===== src/rtl/pipeline_ctrl_pkg.sv =====
// Shared types and constants for the pipeline stall/flush sequencer.
package pipeline_ctrl_pkg;

   localparam int ADDR_W        = 32;
   localparam int MEM_CODE_W    = 2;
   localparam int PCTRL_STATE_W = 3;

   typedef enum logic [MEM_CODE_W-1:0] {
      MEM_CODE_DONE  = 2'd0,
      MEM_CODE_WAIT  = 2'd1,
      MEM_CODE_FAULT = 2'd2
   } mem_code_e;

   typedef enum logic [PCTRL_STATE_W-1:0] {
      PCTRL_RUN      = 3'd0,
      PCTRL_MEM_WAIT = 3'd1,
      PCTRL_DRAIN    = 3'd2,
      PCTRL_HALTED   = 3'd3,
      PCTRL_FAULT    = 3'd4
   } pctrl_state_e;

   // True when a memory op is outstanding and reports the given response code.
   function automatic logic mem_hit(input logic vld, input logic [MEM_CODE_W-1:0] code,
                                    input mem_code_e want);
      return vld && (code == want);
   endfunction

endpackage


===== src/rtl/pipeline_ctrl_if.sv =====
// Hazard/branch/memory inputs and stall/flush/status outputs of the sequencer.
interface pipeline_ctrl_if #(
   parameter int NUM_STAGES = 5,
   parameter int CNT_W      = 32
);
   import pipeline_ctrl_pkg::*;

   logic                    i_hazard;
   logic                    i_branch;
   logic [ADDR_W-1:0]       i_branch_addr;
   logic                    i_mem_req_valid;
   logic [MEM_CODE_W-1:0]   i_mem_res_code;
   logic                    i_retire;
   logic                    i_halt_req;
   logic [NUM_STAGES-1:0]   o_stall;
   logic [NUM_STAGES-1:0]   o_flush;
   logic                    o_fe_branch;
   logic [ADDR_W-1:0]       o_fe_branch_addr;
   logic [PCTRL_STATE_W-1:0] o_state;
   logic                    o_halted;
   logic                    o_fault;
   logic [CNT_W-1:0]        o_cyc_cnt;
   logic [CNT_W-1:0]        o_ret_cnt;
   logic [CNT_W-1:0]        o_stall_cnt;

   modport master (
      output i_hazard, i_branch, i_branch_addr, i_mem_req_valid, i_mem_res_code,
             i_retire, i_halt_req,
      input  o_stall, o_flush, o_fe_branch, o_fe_branch_addr, o_state, o_halted,
             o_fault, o_cyc_cnt, o_ret_cnt, o_stall_cnt
   );

   modport slave (
      input  i_hazard, i_branch, i_branch_addr, i_mem_req_valid, i_mem_res_code,
             i_retire, i_halt_req,
      output o_stall, o_flush, o_fe_branch, o_fe_branch_addr, o_state, o_halted,
             o_fault, o_cyc_cnt, o_ret_cnt, o_stall_cnt
   );

endinterface


===== src/rtl/pipeline_ctrl_perf_counter.sv =====
// Free-running wrap-around event counter with synchronous clear.
module pipeline_ctrl_perf_counter #(
   parameter int CNT_W = 32
) (
   input  logic             clk,
   input  logic             clr,
   input  logic             i_inc,
   output logic [CNT_W-1:0] o_count
);

   logic [CNT_W-1:0] count_q;

   // Count one event per cycle; wraps modulo 2^CNT_W.
   always_ff @(posedge clk) begin
      if (clr) begin
         count_q <= '0;
      end else if (i_inc) begin
         count_q <= count_q + CNT_W'(1);
      end else begin
         count_q <= count_q;
      end
   end

   assign o_count = count_q;

endmodule


===== src/rtl/pipeline_ctrl.sv =====
// Central stall/flush sequencer: hazards, branches, memory waits, debug drain and faults.
module pipeline_ctrl
   import pipeline_ctrl_pkg::*;
#(
   parameter int NUM_STAGES   = 5,
   parameter int BRANCH_STAGE = 2,
   parameter int MEM_TIMEOUT  = 15,
   parameter int CNT_W        = 32
) (
   input  logic             clk,
   input  logic             clr,
   pipeline_ctrl_if.slave   bus
);

   pctrl_state_e          state_q;
   logic [7:0]            wait_cnt_q;
   logic [7:0]            drain_cnt_q;
   logic                  wait_from_drain_q;
   logic                  halted_q;
   logic                  fault_q;

   logic [NUM_STAGES-1:0] stall_d;
   logic [NUM_STAGES-1:0] flush_d;
   logic                  fe_branch_d;
   logic [ADDR_W-1:0]     fe_addr_d;
   logic                  mem_wait_d;
   logic                  mem_fault_d;
   logic                  in_drain_d;

   assign mem_wait_d  = mem_hit(bus.i_mem_req_valid, bus.i_mem_res_code, MEM_CODE_WAIT);
   assign mem_fault_d = mem_hit(bus.i_mem_req_valid, bus.i_mem_res_code, MEM_CODE_FAULT);
   assign in_drain_d  = (state_q == PCTRL_DRAIN);

   // Sequencer FSM with wait/drain counters and registered status flags.
   always_ff @(posedge clk) begin
      if (clr) begin
         state_q           <= PCTRL_RUN;
         wait_cnt_q        <= 8'd0;
         drain_cnt_q       <= 8'd0;
         wait_from_drain_q <= 1'b0;
         halted_q          <= 1'b0;
         fault_q           <= 1'b0;
      end else begin
         case (state_q)
            PCTRL_RUN: begin
               if (mem_fault_d) begin
                  state_q <= PCTRL_FAULT;
                  fault_q <= 1'b1;
               end else if (mem_wait_d) begin
                  state_q           <= PCTRL_MEM_WAIT;
                  wait_cnt_q        <= 8'd1;
                  wait_from_drain_q <= 1'b0;
               end else if (bus.i_halt_req) begin
                  state_q     <= PCTRL_DRAIN;
                  drain_cnt_q <= 8'd0;
               end else begin
                  state_q <= PCTRL_RUN;
               end
            end
            PCTRL_MEM_WAIT: begin
               if (bus.i_mem_res_code == MEM_CODE_DONE) begin
                  state_q <= wait_from_drain_q ? PCTRL_DRAIN : PCTRL_RUN;
               end else if ((bus.i_mem_res_code == MEM_CODE_FAULT) ||
                            ((bus.i_mem_res_code == MEM_CODE_WAIT) &&
                             (wait_cnt_q == 8'(MEM_TIMEOUT)))) begin
                  state_q <= PCTRL_FAULT;
                  fault_q <= 1'b1;
               end else begin
                  wait_cnt_q <= wait_cnt_q + 8'd1;
               end
            end
            PCTRL_DRAIN: begin
               if (mem_fault_d) begin
                  state_q <= PCTRL_FAULT;
                  fault_q <= 1'b1;
               end else if (mem_wait_d) begin
                  state_q           <= PCTRL_MEM_WAIT;
                  wait_cnt_q        <= 8'd1;
                  wait_from_drain_q <= 1'b1;
               end else if (drain_cnt_q == 8'(NUM_STAGES - 2)) begin
                  // The next increment reaches NUM_STAGES-1: every stage has emptied.
                  state_q  <= PCTRL_HALTED;
                  halted_q <= 1'b1;
               end else begin
                  drain_cnt_q <= drain_cnt_q + 8'd1;
               end
            end
            PCTRL_HALTED: begin
               if (!bus.i_halt_req) begin
                  state_q  <= PCTRL_RUN;
                  halted_q <= 1'b0;
               end else begin
                  state_q <= PCTRL_HALTED;
               end
            end
            PCTRL_FAULT: begin
               state_q <= PCTRL_FAULT;
            end
            default: begin
               state_q <= PCTRL_RUN;
            end
         endcase
      end
   end

   // Per-stage stall/flush vectors and FE redirect, zero-cycle from state and inputs.
   always_comb begin
      stall_d     = '0;
      flush_d     = '0;
      fe_branch_d = 1'b0;
      fe_addr_d   = '0;
      if (clr) begin
         flush_d = '1;
      end else begin
         case (state_q)
            PCTRL_RUN, PCTRL_DRAIN: begin
               // While draining, FE fetches nothing new.
               stall_d[0] = in_drain_d;
               flush_d[0] = in_drain_d;
               if (mem_fault_d || mem_wait_d) begin
                  // The older memory op wins; branch/hazard are re-presented later.
                  stall_d = '1;
               end else if (bus.i_branch) begin
                  // A same-cycle hazard belongs to an instruction being flushed anyway.
                  flush_d[BRANCH_STAGE-1:0] = '1;
                  fe_branch_d               = !in_drain_d;
                  fe_addr_d                 = in_drain_d ? '0 : bus.i_branch_addr;
               end else if (bus.i_hazard) begin
                  stall_d[BRANCH_STAGE-1:0] = '1;
                  flush_d[BRANCH_STAGE-1]   = 1'b1;
               end else begin
                  fe_branch_d = 1'b0;
               end
            end
            PCTRL_MEM_WAIT, PCTRL_HALTED, PCTRL_FAULT: begin
               stall_d = '1;
            end
            default: begin
               stall_d = '1;
            end
         endcase
      end
   end

   assign bus.o_stall          = stall_d;
   assign bus.o_flush          = flush_d;
   assign bus.o_fe_branch      = fe_branch_d;
   assign bus.o_fe_branch_addr = fe_addr_d;
   assign bus.o_state          = state_q;
   assign bus.o_halted         = halted_q;
   assign bus.o_fault          = fault_q;

   pipeline_ctrl_perf_counter #(.CNT_W(CNT_W)) u_cyc_cnt (
      .clk     (clk),
      .clr     (clr),
      .i_inc   (!clr),
      .o_count (bus.o_cyc_cnt)
   );

   pipeline_ctrl_perf_counter #(.CNT_W(CNT_W)) u_ret_cnt (
      .clk     (clk),
      .clr     (clr),
      .i_inc   (bus.i_retire && !stall_d[NUM_STAGES-1]),
      .o_count (bus.o_ret_cnt)
   );

   pipeline_ctrl_perf_counter #(.CNT_W(CNT_W)) u_stall_cnt (
      .clk     (clk),
      .clr     (clr),
      .i_inc   (stall_d[0]),
      .o_count (bus.o_stall_cnt)
   );

endmodule

===== src/flat_wrapper.sv =====
// flat-port wrapper written by rule: the top's interface ports become plain ports
module pipeline_ctrl_flat import pipeline_ctrl_pkg::*;
#(
   parameter int NUM_STAGES   = 5,
   parameter int BRANCH_STAGE = 2,
   parameter int MEM_TIMEOUT  = 15,
   parameter int CNT_W        = 32
)
  (clk, clr, bus_i_hazard, bus_i_branch, bus_i_branch_addr, bus_i_mem_req_valid, bus_i_mem_res_code, bus_i_retire, bus_i_halt_req, bus_o_stall, bus_o_flush, bus_o_fe_branch, bus_o_fe_branch_addr, bus_o_state, bus_o_halted, bus_o_fault, bus_o_cyc_cnt, bus_o_ret_cnt, bus_o_stall_cnt);
  pipeline_ctrl_if #(.NUM_STAGES(NUM_STAGES), .CNT_W(CNT_W)) bus_i ();
  input  logic clk;
  input  logic clr;
  input wire logic [$bits(bus_i.i_hazard)-1:0] bus_i_hazard;
  input wire logic [$bits(bus_i.i_branch)-1:0] bus_i_branch;
  input wire logic [$bits(bus_i.i_branch_addr)-1:0] bus_i_branch_addr;
  input wire logic [$bits(bus_i.i_mem_req_valid)-1:0] bus_i_mem_req_valid;
  input wire logic [$bits(bus_i.i_mem_res_code)-1:0] bus_i_mem_res_code;
  input wire logic [$bits(bus_i.i_retire)-1:0] bus_i_retire;
  input wire logic [$bits(bus_i.i_halt_req)-1:0] bus_i_halt_req;
  output wire logic [$bits(bus_i.o_stall)-1:0] bus_o_stall;
  output wire logic [$bits(bus_i.o_flush)-1:0] bus_o_flush;
  output wire logic [$bits(bus_i.o_fe_branch)-1:0] bus_o_fe_branch;
  output wire logic [$bits(bus_i.o_fe_branch_addr)-1:0] bus_o_fe_branch_addr;
  output wire logic [$bits(bus_i.o_state)-1:0] bus_o_state;
  output wire logic [$bits(bus_i.o_halted)-1:0] bus_o_halted;
  output wire logic [$bits(bus_i.o_fault)-1:0] bus_o_fault;
  output wire logic [$bits(bus_i.o_cyc_cnt)-1:0] bus_o_cyc_cnt;
  output wire logic [$bits(bus_i.o_ret_cnt)-1:0] bus_o_ret_cnt;
  output wire logic [$bits(bus_i.o_stall_cnt)-1:0] bus_o_stall_cnt;
  assign bus_i.i_hazard = bus_i_hazard;
  assign bus_i.i_branch = bus_i_branch;
  assign bus_i.i_branch_addr = bus_i_branch_addr;
  assign bus_i.i_mem_req_valid = bus_i_mem_req_valid;
  assign bus_i.i_mem_res_code = bus_i_mem_res_code;
  assign bus_i.i_retire = bus_i_retire;
  assign bus_i.i_halt_req = bus_i_halt_req;
  assign bus_o_stall = bus_i.o_stall;
  assign bus_o_flush = bus_i.o_flush;
  assign bus_o_fe_branch = bus_i.o_fe_branch;
  assign bus_o_fe_branch_addr = bus_i.o_fe_branch_addr;
  assign bus_o_state = bus_i.o_state;
  assign bus_o_halted = bus_i.o_halted;
  assign bus_o_fault = bus_i.o_fault;
  assign bus_o_cyc_cnt = bus_i.o_cyc_cnt;
  assign bus_o_ret_cnt = bus_i.o_ret_cnt;
  assign bus_o_stall_cnt = bus_i.o_stall_cnt;
  pipeline_ctrl #(.NUM_STAGES(NUM_STAGES), .BRANCH_STAGE(BRANCH_STAGE), .MEM_TIMEOUT(MEM_TIMEOUT), .CNT_W(CNT_W)) u_core (.clk(clk), .clr(clr), .bus(bus_i));
endmodule

===== config.mk =====
export PLATFORM = asap7
export DESIGN_NAME = pipeline_ctrl_flat
export DESIGN_NICKNAME = d
export VERILOG_FILES = /design/src/rtl/pipeline_ctrl_pkg.sv /design/src/rtl/pipeline_ctrl_if.sv /design/src/rtl/pipeline_ctrl_perf_counter.sv /design/src/rtl/pipeline_ctrl.sv /design/src/flat_wrapper.sv
export SDC_FILE = /design/constraint.sdc
export NUM_CORES = 1
export LEC_CHECK = 0
export BUFFER_PORTS_ARGS = -buffer_cell BUFx4_ASAP7_75t_R
export CORE_MARGIN = 1
export CORE_UTILIZATION = 40
export CORNER = WC
export CTS_CLUSTER_DIAMETER = 5
export DETAILED_ROUTE_END_ITERATION = 6
export PLACE_DENSITY_LB_ADDON = 0.15
export RECOVER_POWER = 100
export SLEW_MARGIN = 0
export SYNTH_ARGS = -nofsm -noshare
export SYNTH_HDL_FRONTEND = slang
export SYNTH_SLANG_ARGS = --single-unit

===== constraint.sdc =====
# times in ps, capacitances in fF
create_clock -name clk -period 570 [get_ports clk]
set_clock_uncertainty 20 [all_clocks]
set_input_delay 85.5 -clock clk [delete_from_list [all_inputs] [get_ports clk]]
set_output_delay 85.5 -clock clk [all_outputs]
set_load 2 [all_outputs]

Word-level counts from Yosys, hierarchy flattened
Index checks and enable logic that the tools add are counted.
{"block": "op_classes", "n_reduce_logical": 20, "n_addsub": 5, "eq_ne": 26, "mux": 59}
{"operator": "two-way mux 32 bit", "n": 5}
{"operator": "adder 32 x 1 -> 32 bit, second input constant", "n": 3}
{"operator": "two-way mux 8 bit", "n": 10}
{"operator": "one-hot mux 8 bit (2 select lines)", "n": 2}
{"operator": "two-way mux 3 bit", "n": 9}
{"operator": "inequality test 2 bit, second input constant", "n": 11}
{"operator": "two-way mux 1 bit", "n": 18}
{"operator": "two-way mux 2 bit", "n": 9}
{"operator": "adder 8 x 1 -> 8 bit, second input constant", "n": 2}
{"operator": "one-hot mux 3 bit (5 select lines)", "n": 1}
{"operator": "AND reduction 5 bit", "n": 3}
{"operator": "two-way mux 5 bit", "n": 2}
{"operator": "inequality test 2 x 1 -> 1 bit, second input constant", "n": 5}
{"operator": "equality test 8 x 2 -> 1 bit, second input constant", "n": 1}
{"operator": "equality test 8 x 4 -> 1 bit, second input constant", "n": 1}
{"operator": "AND reduction 7 bit", "n": 1}
{"operator": "equality test 3 x 2 -> 1 bit, second input constant", "n": 2}
{"operator": "one-hot mux 1 bit (2 select lines)", "n": 3}
{"operator": "nonzero test 2 bit", "n": 3}
{"operator": "logical AND 1 bit", "n": 4}
{"operator": "inequality test 4 x 2 -> 1 bit, second input constant", "n": 1}
{"operator": "AND reduction 4 bit", "n": 1}
{"operator": "equality test 3 x 1 -> 1 bit, second input constant", "n": 1}
{"operator": "equality test 3 bit, second input constant", "n": 1}
{"operator": "other kinds (9)", "n": 11}
{"block": "word_totals", "ff_bits": 118, "wordCells": 119, "out_inout_bits": 144, "in_bits": 41}

Logic depth before layout (Yosys ltp)
Gate-level depths: netlist (run 1).
{"block": "depth", "depth_word": 8, "ltp_mapped": 9}

Cells and area by module
From an unflattened synthesis (run 1), not the netlist that was laid out.
{"block": "hier_totals", "hier_cells": 781, "hier_area_um2": 95.907}
{"module": "pipeline_ctrl_perf_counter (u_core.u_cyc_cnt ...)", "cells_each": 193, "n_inst": 2, "area_per_inst_um2": 24.261}
{"module": "pipeline_ctrl", "cells_each": 211, "n_inst": 1, "area_per_inst_um2": 23.780}
{"module": "pipeline_ctrl_perf_counter (u_core.u_stall_cnt)", "cells_each": 184, "n_inst": 1, "area_per_inst_um2": 23.605}

Worst setup path before layout (run 1)
No wires, ideal clock.
{"block": "synth_path", "path_kind": "reg-to-reg", "startpoint": "register u_core.u_ret_cnt.count_q[1] (netlist: u_core.u_ret_cnt.o_count[1])", "endpoint": "register u_core.u_ret_cnt.count_q[22] (netlist: u_core.u_ret_cnt.o_count[22])", "stages_incl_launch_ff": 7, "slack_ps": 60.3, "arrival_ps": 459.8, "period_less_slack_ps": 509.7, "path_cell_list": "DFFHQNx1 > OR4x1 > OR5x1 > OR4x2 > BUFx6f > OR5x1 > OAI21x1"}
{"block": "synth_between", "elab_chain_cells": 1}
{"element": "start: declaration", "line_no": "pipeline_ctrl_perf_counter.sv:11", "source": "logic [CNT_W-1:0] count_q;"}
{"element": "start signal: assignment", "line_no": "pipeline_ctrl_perf_counter.sv:18", "source": "count_q <= count_q + CNT_W'(1);"}
{"element": "start signal: assignment", "line_no": "pipeline_ctrl_perf_counter.sv:20", "source": "count_q <= count_q;"}
{"element": "adder 32 x 1 -> 32 bit", "line_no": "pipeline_ctrl_perf_counter.sv:18"}
Every way passes these cells.
A chain may end at the register's enable or synchronous reset.

Worst setup path in the final report (run 1)
{"block": "layout_path", "startpoint": "register u_core.state_q[2] (netlist: u_core.bus.o_state[2])", "endpoint": "output port bus_o_fe_branch_addr[15]"}
{"block": "layout_between", "elab_chain_cells": 6, "word_cells_on_any_way": 8}
{"element": "start: declaration", "line_no": "pipeline_ctrl.sv:15", "source": "pctrl_state_e state_q;"}
{"element": "start signal: assignment", "line_no": "pipeline_ctrl.sv:62", "source": "state_q <= wait_from_drain_q ? PCTRL_DRAIN : PCTRL_RUN;"}
{"element": "equality test 3 x 2 -> 1 bit", "line_no": "pipeline_ctrl.sv:32, pipeline_ctrl.sv:115"}
{"element": "two-way mux 32 bit", "line_no": "pipeline_ctrl.sv:127", "source": "fe_addr_d = in_drain_d ? '0 : bus.i_branch_addr;"}
{"element": "two-way mux 32 bit", "line_no": "pipeline_ctrl.sv:123", "source": "end else if (bus.i_branch) begin"}
{"element": "two-way mux 32 bit", "line_no": "pipeline_ctrl.sv:120", "source": "if (mem_fault_d || mem_wait_d) begin"}
{"element": "two-way mux 32 bit *", "line_no": "pipeline_ctrl.sv:115", "source": "case (state_q)"}
{"element": "two-way mux 32 bit *", "line_no": "pipeline_ctrl.sv:112", "source": "if (clr) begin"}
{"element": "end: declaration", "line_no": "flat_wrapper.sv:23", "source": "output wire logic [$bits(bus_i.o_fe_branch_addr)-1:0] bus_o_fe_branch_addr;"}
Every way passes the cells marked *; elsewhere a longest branch is shown, timed or not.

==> impl.org, run 1 <==
** Critical path
- Number of buffer and inverter stages on the critical path :: 2
- Kind of launch point of the worst setup path :: register
- On the critical path the largest part of the delay comes from simple AND/OR/NAND/NOR gates.
- Cell with the biggest individual delay on the critical path :: DFFHQNx1
- Counting stages on the worst path, the most repeated cell is BUFx6f.
- For the worst setup path, the data required time is 465 ps.
- The worst setup path is captured at an output pin.
- STA puts the critical path data arrival time at around 460 ps.
- The critical path in this run is classified as reg2out.
- In this design, the stage delay of the slowest critical-path cell is 102 ps.
- List of cells traversed by the critical path :: AND2x4, AND4x2, BUFx6f, AND3x1, BUFx6f
- Along the worst path, the maximum fanout reaches 9.

** Power
- Total power density per cell area :: about 4000 nW/um^2
- Of the total power, combinational logic draws 0.150.
- Of the total power, the share spent switching nets is 0.256.
- The completed layout was analyzed and its total power is just under 500 uW.
- The share of total power dissipated in the clock network is 0.446.
- Relative contribution of sequential cells to total power :: 0.404
- Summed over all cells, the static leakage comes to roughly 2000 nW.
- The analysis attributes to net switching a power of about 130 uW.
- Max IR drop VDD :: ~1.7 mV
- Int Power :: ~370 uW

** Clock tree
- Later-pin clock latency in the skew report :: 124 ps
- CTS built an H-tree with a depth of 4.
- The number of clock buffers added by TritonCTS is 17.
- Clock Path Buffers :: 2
- Cell at the root of the clock tree :: BUFx4
- Clock-pin slew was measured on the worst setup and hold paths at about 24 ps.
- TritonCTS Sinks :: between 100 and 150
- Clock tree from TritonCTS :: built

** Logic synthesis
- Top post-synthesis cells by area :: DFFHQNx1 36%, AND3x1 7.7%, INVx1 5.8%, OAI21x1 5.3%, OR3x1 4.8%
- Summing every instance area after synthesis gives around 96 um^2.
- Nets in the synthesized netlist :: 838
- Of the synthesized area, sequential elements account for 0.358.
- Synthesized netlist cell count :: about 800
- Mapped Avg Cell Area :: 0.120 um^2
- Post-synth top area share :: 0.358
- Count of synthesis-stage warnings from yosys :: 1
- In this run, synthesis produced a sequential element count of roughly 120.
- Cell taking the most area after synthesis :: DFFHQNx1
- In this run, distinct cell masters in the synthesized netlist total 37.

** Timing
- Hold timing on the final database bottoms out at a slack of roughly 9.9 ps.
- The number of hold violations in the final report was 0.
- Of the available clock period, the critical path in the final layout requires 0.995.
- Clock period minus final worst setup slack :: 567 ps
- For the pin with the worst max-slew slack, the measured transition is ~160 ps.
- Maximum achievable frequency :: between 1500 and 2000 MHz
- RSZ-0062 raised after global routing :: true
- Post-layout worst setup margin :: about 2.7 ps
- The number of pins with negative max-slew slack in the final report came to 0.
- # setup viols final :: 0
- Worst rel slew slack :: 0.493

** Final layout
- Fill count :: around 1300
- Most used cells in the layout excluding fill and tap cells :: 149 x BUFx4, 127 x INVx1, 118 x DFFHQNx1
- Once layout is done, the placed cells without fillers occupy ~120 um^2.
- At the end of the flow the core is filled with cells to 0.522.
- Syn-to-layout area delta :: 29.3%
- Share of cells above drive strength 1 :: 0.381
- The library cell used most frequently in the layout, excluding fill and tap cells, is BUFx4.
- Ant diodes :: 0
- Combined flip-flop and latch cell area :: around 34 um^2
- At the end of the flow, the number of nets in the layout was approximately 1000.
- Total area of multi-input combinational cells :: roughly 50 um^2

** Floorplanning
- The die is approximately 17 um tall.
- Starting density of the core :: 0.404
- The floorplan step defined a core boundary enclosing around 240 um^2.
- During I/O placement, the number of pins put on the boundary was between 150 and 200.
- Row Count :: 57
- Die area :: ~310 um^2
- Die extent in x :: approximately 17 um

** Detailed routing
- For this block, the routed nets add up to 2140 um of wire.
- DRC violation total after the first TritonRoute iteration :: 196
- The detail route stage leaves a number of antenna-violating nets equal to 0.
- Before antenna repair, the detailed router went through 2 iterations.
- In the routed layout, each cell is associated on average with a via count of around 7.0.
- In the routed design, unresolved DRC markers number 0.
- Vias :: 7718
- Post-DR wirelength/cell :: 1.93 um

** Run status
- Outcome :: finished clean

** Placed design
- Count of buffers inserted at the top-level ports :: between 150 and 200
- Detailed placement finished with a half-perimeter wire length of ~1600 um.
- Post-Place Cell Area :: about 120 um^2
- At the end of routability-driven placement, the weighted congestion stood at between 0.5 and 0.6.
- At the placement stage, the worst setup path has a slack of 36.5 ps.

** Min path
- The worst hold path belongs to the class in2reg.

** Job
- The tool flagged a number of max-cap violations equal to 0.

** GRT
- The first global-routing pass estimated ~3300 um of wire.
- The number of global-route vias before repair was ~6900.
- In the global route stage, overall resource usage came out at 0.0819.
- Maximum number of pins on one net before global-route repair :: 48
- Grt total ovfl :: 0
[kinds of logic after synthesis]
| family | synth area share |
|---|---|
| AND/OR/NAND/NOR | 0.323 |
| buffers and inverters | 0.114 |
| flip-flops | 0.358 |
| XOR/XNOR | 0.0319 |
| AO/OA/AOI/OAI | 0.173 |
[sequential cells by signal (all words and copies together), names as in the netlist]
| register | cells |
|---|---|
| u_core.drain_cnt_q | 8 |
| u_core.wait_cnt_q | 8 |
| u_core.wait_from_drain_q | 1 |
| u_core.u_ret_cnt.o_count | 32 |
| u_core.u_stall_cnt.o_count | 32 |
| u_core.bus.o_state | 3 |
| u_core.bus.o_fault | 1 |
| u_core.bus.o_halted | 1 |
| u_core.u_cyc_cnt.o_count | 32 |
[Yosys cell counts]
cell type / n
AND2x2: 24
AND3x1: 84
AND4x1: 14
AND5x1: 4
AO21x1: 27
AO221x1: 1
AO31x2: 2
AO32x1: 3
AOI211x1: 5
AOI21x1: 16
AOI221x1: 4
BUFx2: 48
BUFx3: 8
BUFx4f: 1
BUFx6f: 2
BUFx8: 3
DFFHQNx1: 118
INVx1: 128
INVx2: 1
INVx6: 1
NAND2x1: 27
NAND3x1: 1
NOR2x1: 19
NOR3x1: 10
OA211x2: 19
OA21x2: 19
OA31x2: 2
OAI21x1: 44
OR2x2: 23
OR2x4: 2
OR3x1: 53
OR4x1: 39
OR4x2: 5
OR5x1: 21
XNOR2x1: 1
XNOR2x2: 16
XOR2x2: 2
[through the flow]
stage | std cells | setup TNS (ps)
5_1_grt | 1109 | -414
2_1_floorplan | 797 | 0
3_3_place_gp | 1060 | 0
3_5_place_dp | 1060 | 0
6_report | 1109 | 0
4_1_cts | 1102 | -127
[power by group through the flow]
stage / logic (mW) / clock network [mW] / registers (mW)
floorplan: 0.0430 / 0 / 0.206
global route: 0.0776 / 0.230 / 0.200
detailed placement: 0.0633 / 0 / 0.206
global placement: 0.0634 / 0 / 0.206
finish: 0.0744 / 0.220 / 0.200
CTS: 0.0684 / 0.223 / 0.200
[worst reg2reg max path: cells and delay by family, from the launching register on]
family / cells / stage delay, ps
AO/OA/AOI/OAI: 2 / 55
buffers and inverters: 5 / 199
flip-flops: 1 / 103
AND/OR/NAND/NOR: 3 / 150
[layout make-up]
cell class                      instances  share of cell area
Clock buffer                           22              0.0344
Clock inverter                         10             0.00998
Inverter                              130              0.0471
Multi-Input combinational cell        487               0.411
Sequential cell                       118               0.277
Tap cell                              114              0.0268
Timing Repair Buffer                  228               0.193
[layer usage]
layer	GRT usage	vias up	share of wire	wire length (um)
M6	0	0	0	0
M2	0.196	4118	0.42	902
M3	0.153	403	0.46	979
M4	0.0264	94	0.086	184
M5	0.0263	0	0.035	75
M1	-	3103	-	-
M7	0	-	0	0
[repair_timing]
action | in CTS | in global routing
endpoints found under the setup margin | 35 | 35
gates resized for setup | 26 | 60
endpoints found under the hold margin | 1 | 0
gates cloned | 1 | 2
hold buffers | 1 | 0
pin swaps | 3 | 8
setup buffers | 8 | 5
[final timing paths]
path         cells past startpoint                                          end  slack (ps)                                from
max reg2reg                     10  u_core.u_stall_cnt.o_count[26]$_SDFFE_PP0P_          15  u_core.bus.o_state[2]$_SDFFE_PP0P_
max                              5                     bus_o_fe_branch_addr[15]           3  u_core.bus.o_state[2]$_SDFFE_PP0P_
min reg2reg                      1            u_core.wait_cnt_q[3]$_SDFFE_PP0P_          64   u_core.wait_cnt_q[3]$_SDFFE_PP0P_
min                              3     u_core.u_ret_cnt.o_count[9]$_SDFFE_PP0P_          10                                 clr
Note: power is estimated with default switching activity, not from simulation.
==> run 2, diff against run 1 <==
==> constraint.sdc (replaced) <==
# times in ps, capacitances in fF
create_clock -name clk -period 480 [get_ports clk]
set_clock_uncertainty 20 [all_clocks]
set_input_delay 72 -clock clk [delete_from_list [all_inputs] [get_ports clk]]
set_output_delay 72 -clock clk [all_outputs]
set_load 5 [all_outputs]
==> run 2 against run 1 <==
Against the previous run:
- the flow now finishes with violations (negative setup slack)
- sequential share of layout area decreased by 1.6 points
- sequential power up 18%
- via count up 3.7%
- clock power rose by 30%
- combinational power increased by 40%
- global-route usage is 0.41 points higher
- die area unchanged
- clock-buffer cell count is 1 higher
- first-iteration DRC count rose by 2.6%
- cell count increased by 7.5%
- critical path type unchanged
- critical endpoint is now bus_o_fe_branch_addr[4]
- largest power group unchanged
- highest routed layer unchanged
==> impl.org, run 2 (synthesized netlist as in run 1, its figures left out) <==
** Timing
- Post-layout worst setup margin :: -82.8 ps
- The routed design could run at a clock period as short as between 500 and 600 ps.
- Setup violations remaining at the end of the flow were counted as 40.
- Setup total negative slack on the finished layout was measured at -2970 ps.
- Fin crit share :: 1.17
- Max-slew violation count :: 0
- Headroom to the max-slew limit came out at 0.530.
- At the pin with the least slew margin, the transition time is roughly 150 ps.
- The number of hold violations in the final report was 0.
- Static timing analysis puts the maximum clock frequency at about 1800 MHz.
- Setup repair after global routing could not meet its margin everywhere.

** Floorplanning
- Die outline height :: 17.5 um
- Die area :: about 300 um^2
- In this run the horizontal extent of the chip is about 17 um.
- Starting density of the core :: 0.404
- Row Count :: between 50 and 60
- For this design the top-level I/O count stands at 185.
- Total core area :: 238 um^2

** Critical path
- In this run the worst path has a maximum fanout of 8.
- For the worst setup path, the data arrival time is about 470 ps.
- List of cells traversed by the critical path :: BUFx6f, AND2x4, AND4x2, BUFx6f, AND3x1, BUFx6f
- By instance count, the cell type seen most on the critical path is BUFx6f.
- Worst setup path class :: reg2out
- STA puts the critical path data required time at 388 ps.
- Cell with the biggest individual delay on the critical path :: DFFHQNx1
- STA classifies the critical path endpoint as an output pin.
- Slowest cell delay on critical path :: between 80 and 90 ps
- Kind of launch point of the worst setup path :: register

** Detailed routing
- TritonRoute pass-1 iters :: 5
- Wire length on M2 :: 929 um
- After detailed routing, the M4 layer carries 215 um of wire.
- After detailed routing, the number of remaining DRC violations is 0.
- Vias :: 8001
- Summed over all layers, the routed wires come to 2200 um.
- The detail route stage leaves a number of antenna-violating nets equal to 0.
- Post-DR wirelength/cell :: about 1.8 um
- After detailed routing, the M3 layer carries 992 um of wire.
- After detailed routing, the number of vias per cell comes to about 6.7.
- DRC violation total after the first TritonRoute iteration :: between 200 and 250

** GRT
- Entering global routing, the biggest net connects 47 pins.
- Global router's overall resource usage :: 0.0860
- Number of global-route vias before repair :: 7381
- Global routing finished with a remaining overflow of 0.
- The first global-routing pass estimated between 3000 and 4000 um of wire.

** Clock tree
- Clock-pin slew was measured on the worst setup and hold paths at ~22 ps.
- Later-pin clock latency in the skew report :: ~120 ps
- TritonCTS buffer count :: 17
- Clock tree synthesis selected as its root buffer the cell BUFx4.
- The clock net in this run drives a total of around 120 sinks.
- TritonCTS built the clock tree.
- Clock Path Buffers :: 2
- Number of buffers added to fix hold violations after cts :: 0
- H-tree levels :: 4

** Placed design
- Global placement routability congestion :: ~0.53
- During placement, the flow inserted port buffers numbering between 150 and 200.
- Detailed Place HPWL :: approximately 1600 um
- Number of placed cells counting well taps :: between 1000 and 1500

** Final layout
- The repair_antennas step left the layout with diodes totalling 0.
- Final standard cell count with taps included and fillers excluded :: about 1200
- Number of nets at the end of the flow :: between 1000 and 1500
- Relative to the synthesized area, the layout overhead comes to 37.3%.
- Most used cells in the layout excluding fill and tap cells :: 146 x BUFx4, 126 x INVx1, 118 x DFFHQNx1
- Once layout is complete, the utilization of the core stands at 0.554.
- Of the cells placed in the final design, the portion with a size suffix greater than 1 is 0.429.
- Most common cell after layout, fill and taps aside :: BUFx4

** Min path
- Hold crit path type :: in2reg

** Power
- Leak Pwr :: between 2000 and 2500 nW
- Total power density per cell area :: approximately 4700 nW/um^2
- Max IR drop VDD :: 1.98 mV

** Run status
- Outcome :: finished, violations left
- Failing checks :: negative setup slack

** Job
- Across the run, the number of max-cap violations was 0.
-- run 2: cell count changes in the layout (fill, tap and decap cells not counted), moves of 3 or more --
cell    before  now
INVx3        1    4
BUFx6f      34   50
BUFx2       34  102
BUFx4f       8    2
BUFx4      149  146
-- run 2: metrics by stage --
| step | power (mW) | worst slack (ps) | cell area [um^2] | hold slack [ps] |
|---|---|---|---|---|
| after floorplan | 0.305 | -12.8 | 96.1 | 60.1 |
| after CTS | 0.628 | -82.5 | 131 | 16.7 |
| after detailed placement | 0.333 | -3.50 | 121 | 64.5 |
| after global placement | 0.333 | 1.11 | 121 | 66.1 |
| final | 0.626 | -82.8 | 132 | 20.7 |
| after global routing | 0.642 | -103 | 132 | 14.5 |
-- run 2: worst paths after layout --
| path | start | slack, ps | endpoint | depth (start not counted) |
|---|---|---|---|---|
| max | u_core.bus.o_state[0]$_SDFFE_PP0P_ | -83 | bus_o_fe_branch_addr[4] | 6 |
| min | bus_i_halt_req | 21 | u_core.bus.o_halted$_SDFFE_PP0P_ | 3 |
| max reg2reg | u_core.u_cyc_cnt.o_count[3]$_SDFF_PP0_ | 0.4 | u_core.u_cyc_cnt.o_count[30]$_SDFF_PP0_ | 7 |
| min reg2reg | u_core.wait_cnt_q[3]$_SDFFE_PP0P_ | 66 | u_core.wait_cnt_q[3]$_SDFFE_PP0P_ | 1 |
-- run 2: final cells by class --
| type | count | area [um^2] |
|---|---|---|
| well taps | 114 | 3.32 |
| clock buffers | 23 | 4.97 |
| flip-flops and latches | 118 | 34.4 |
| multi-input cells | 489 | 51.3 |
| clock inverters | 9 | 1.09 |
| fillers | 1292 | 106 |
| repair buffers | 309 | 30.8 |
| inverters | 130 | 5.86 |
-- run 2: metal layers --
metal,track usage,vias to the layer above,part of all wire
M7,0,-,0
M5,0.0212,0,0.028
M3,0.160,426,0.45
M1,-,3273,-
M2,0.208,4215,0.42
M6,0,0,0
M4,0.0317,87,0.098
-- run 2: power breakdown --
part           internal, mW  switching (mW)  leakage (nW)
sequential            0.234         0.00208           298
clock                 0.180           0.106           119
combinational        0.0501          0.0520          1740
total                 0.464           0.160          2160
-- run 2: critical path, delay by kind of cell (launching register included) --
family	cells	cell delay, ps
buffers and inverters	3	112
AND/OR/NAND/NOR	3	145
flip-flops	1	89
-- run 2: timing repair --
item	CTS	global route
pin swaps	13	21
endpoints found under the setup margin	40	61
setup buffers	12	11
gates resized for setup	100	7
cloned	3	3
==> run 3, diff against run 2 <==
Clock period 480 ps to 530 ps, I/O delays scaled along.
==> run 3 against run 2 <==
Against the previous run:
- the flow still finishes with violations (negative setup slack)
- critical path depth grew 1
- sequential power shrank 9.3%
- setup slack gained 56 ps
- power shrank 9.0%
- sequential share of layout area grew 0.74 points
- critical endpoint is now bus_o_stall[0]
- die area is the same
- non-clock buffer count shrank 43
==> impl.org, run 3 (synthesized netlist as in run 1, its figures left out) <==
** Final layout
- Most used cells in the layout excluding fill and tap cells :: 149 x BUFx4, 127 x INVx1, 118 x DFFHQNx1
- Of the cells placed in the final design, the portion with a size suffix greater than 1 is 0.402.
- Most common cell after layout, fill and taps aside :: BUFx4
- Final standard cell count with taps included and fillers excluded :: between 1000 and 1500
- Summing all multi-input logic gate instances after layout gives ~51 um^2.
- Syn-to-layout area delta :: 33.5%
- Number of nets at the end of the flow :: ~1100
- For this run, the share of the core covered by cells in the final layout is 0.539.
- Ant diodes :: 0
- Fill count :: roughly 1300
- Combined flip-flop and latch cell area :: approximately 34 um^2

** Detailed routing
- Before antenna repair, the detailed router went through 4 iterations.
- Via/cell ratio :: about 6.8
- After detailed routing, the number of remaining DRC violations is 0.
- Once detail routing completed, the nets flagged for antenna violations numbered 0.
- After detailed routing, the average wire length per cell comes to about 1.9 um.
- The detailed router finished its first iteration with 219 violations.
- The routed layout has approximately 7800 vias.
- Total length of routed wires :: 2180 um

** Critical path
- CP most frequent cell :: BUFx2
- List of cells traversed by the critical path :: BUFx2, NAND3x1, AOI221x1, BUFx2, OR2x2, INVx3, BUFx6f
- Worst path top cell family by delay :: buffers and inverters
- Required time at the worst-slack endpoint :: approximately 430 ps
- The critical path is of the reg2out type.
- Highest net fanout along the worst path :: 4
- The critical path contains buffers and inverters numbering 4 combined.
- For this run, the slowest stage of the critical path takes ~93 ps.
- Cell with the biggest individual delay on the critical path :: DFFHQNx1
- The worst setup path is captured at an output pin.
- Data arrives at the worst endpoint at between 400 and 500 ps.
- The worst setup path is launched from a register.

** GRT
- Grt total ovfl :: 0
- Number of global-route vias before repair :: 7065
- The first global-routing pass estimated about 3400 um of wire.
- Global router's overall resource usage :: 0.0837
- Maximum number of pins on one net before global-route repair :: 52

** Floorplanning
- I/O pin count :: 185
- Die area :: 306 um^2
- The floorplan step set the die width to 17.5 um.
- Starting density of the core :: 0.404
- From bottom edge to top edge, the die measures around 17 um.
- The initialized floorplan defines 57 standard-cell rows.
- Total core area :: between 200 and 250 um^2

** Power
- Leak Pwr :: approximately 2100 nW
- Max IR drop VDD :: approximately 1.8 mV
- For this design the ratio of total power to cell area is about 4400 nW/um^2.

** Job
- The tool flagged a number of max-cap violations equal to 0.

** Clock tree
- Number of buffers added to fix hold violations after cts :: 0
- TritonCTS Sinks :: roughly 120
- H-tree levels :: 4
- Counting along the longest clock path gives a buffer depth of 2.
- Later-pin clock latency in the skew report :: roughly 120 ps
- Clock-pin slew was measured on the worst setup and hold paths at approximately 22 ps.
- TritonCTS buffer count :: 17
- Clock tree from TritonCTS :: built
- Cell at the root of the clock tree :: BUFx4

** Min path
- The min-delay analysis places its worst path in the category in2reg.

** Timing
- Clock period minus final worst setup slack :: approximately 560 ps
- At the pin with the least slew margin, the transition time is 162 ps.
- Final hold vios :: 0
- Dividing the final minimum period by the clock period gives 1.05.
- RSZ-0062 raised after global routing :: true
- For this run, the top clock speed supported by timing is ~1800 MHz.
- Worst rel slew slack :: 0.493
- Worst hold slack after final layout :: ~12 ps
- Post-layout worst setup margin :: -27.1 ps
- # setup viols final :: 50
- Max-slew violation count :: 0

** Placed design
- In this run, placement finished with an instance count of roughly 1100.
- Count of buffers inserted at the top-level ports :: roughly 180
- Detailed Place HPWL :: about 1600 um
- At the end of routability-driven placement, the weighted congestion stood at 0.553.

** Run status
- The run finished, with violations left.
- The checks that failed: negative setup slack.
[run 3: cell count changes in the layout (fill, tap and decap cells not counted), sizes merged]
cell	before	now
CKINVDC	1	0
OR3	54	53
INV	138	139
BUF	332	288
[run 3: final cells by class]
cell class	instances	area share
sequential	118	0.268
multi-input combinational	488	0.397
clock inverter	9	0.00728
timing repair buffer	266	0.217
inverter	130	0.0455
clock buffer	22	0.0387
tap	114	0.0259
[run 3: final timing paths]
| kind | startpoint | endpoint | slack (ps) | depth (start not counted) |
|---|---|---|---|---|
| worst max-delay path | u_core.bus.o_state[0]$_SDFFE_PP0P_ | bus_o_stall[0] | -27 | 7 |
| worst min-delay path | clr | u_core.u_ret_cnt.o_count[9]$_SDFFE_PP0P_ | 12 | 3 |
| worst max register to register | u_core.bus.o_state[2]$_SDFFE_PP0P_ | u_core.u_ret_cnt.o_count[11]$_SDFFE_PP0P_ | -24 | 11 |
| worst min register to register | u_core.u_stall_cnt.o_count[13]$_SDFFE_PP0P_ | u_core.u_stall_cnt.o_count[13]$_SDFFE_PP0P_ | 64 | 1 |
[run 3: timing repair]
action                                  4_1_cts  5_1_grt
endpoints found under the setup margin       40       56
endpoints found under the hold margin         0        0
setup buffers                                14       12
gates cloned                                  3        2
gates resized for setup                      92        7
pin swaps                                     7       13
[run 3: metrics by stage]
step	worst slack (ps)	area (um^2)	power [mW]	setup TNS, ps
4_1_cts	-31.9	127	0.572	-887
6_report	-27.1	128	0.570	-838
3_5_place_dp	12.4	117	0.301	0
5_1_grt	-45.8	128	0.584	-1789
2_1_floorplan	20.3	96.0	0.276	0
3_3_place_gp	15.5	117	0.301	0
[run 3: tightest hold or removal path, stage by stage]
cell and delay [ps]:
BUFx4 35, BUFx2 40, AOI211x1 18
[run 3: layer usage]
metal  vias up  track usage  wire length (um)
M4          90       0.0258               204
M7           -            0                 0
M2        4082        0.206               934
M1        3183            -                 -
M5           0       0.0267                77
M6           0            0                 0
M3         435        0.153               965
[run 3: power breakdown]
group	switching, mW	internal (mW)
clock network	0.0967	0.165
logic	0.0465	0.0455
registers	0.00204	0.212
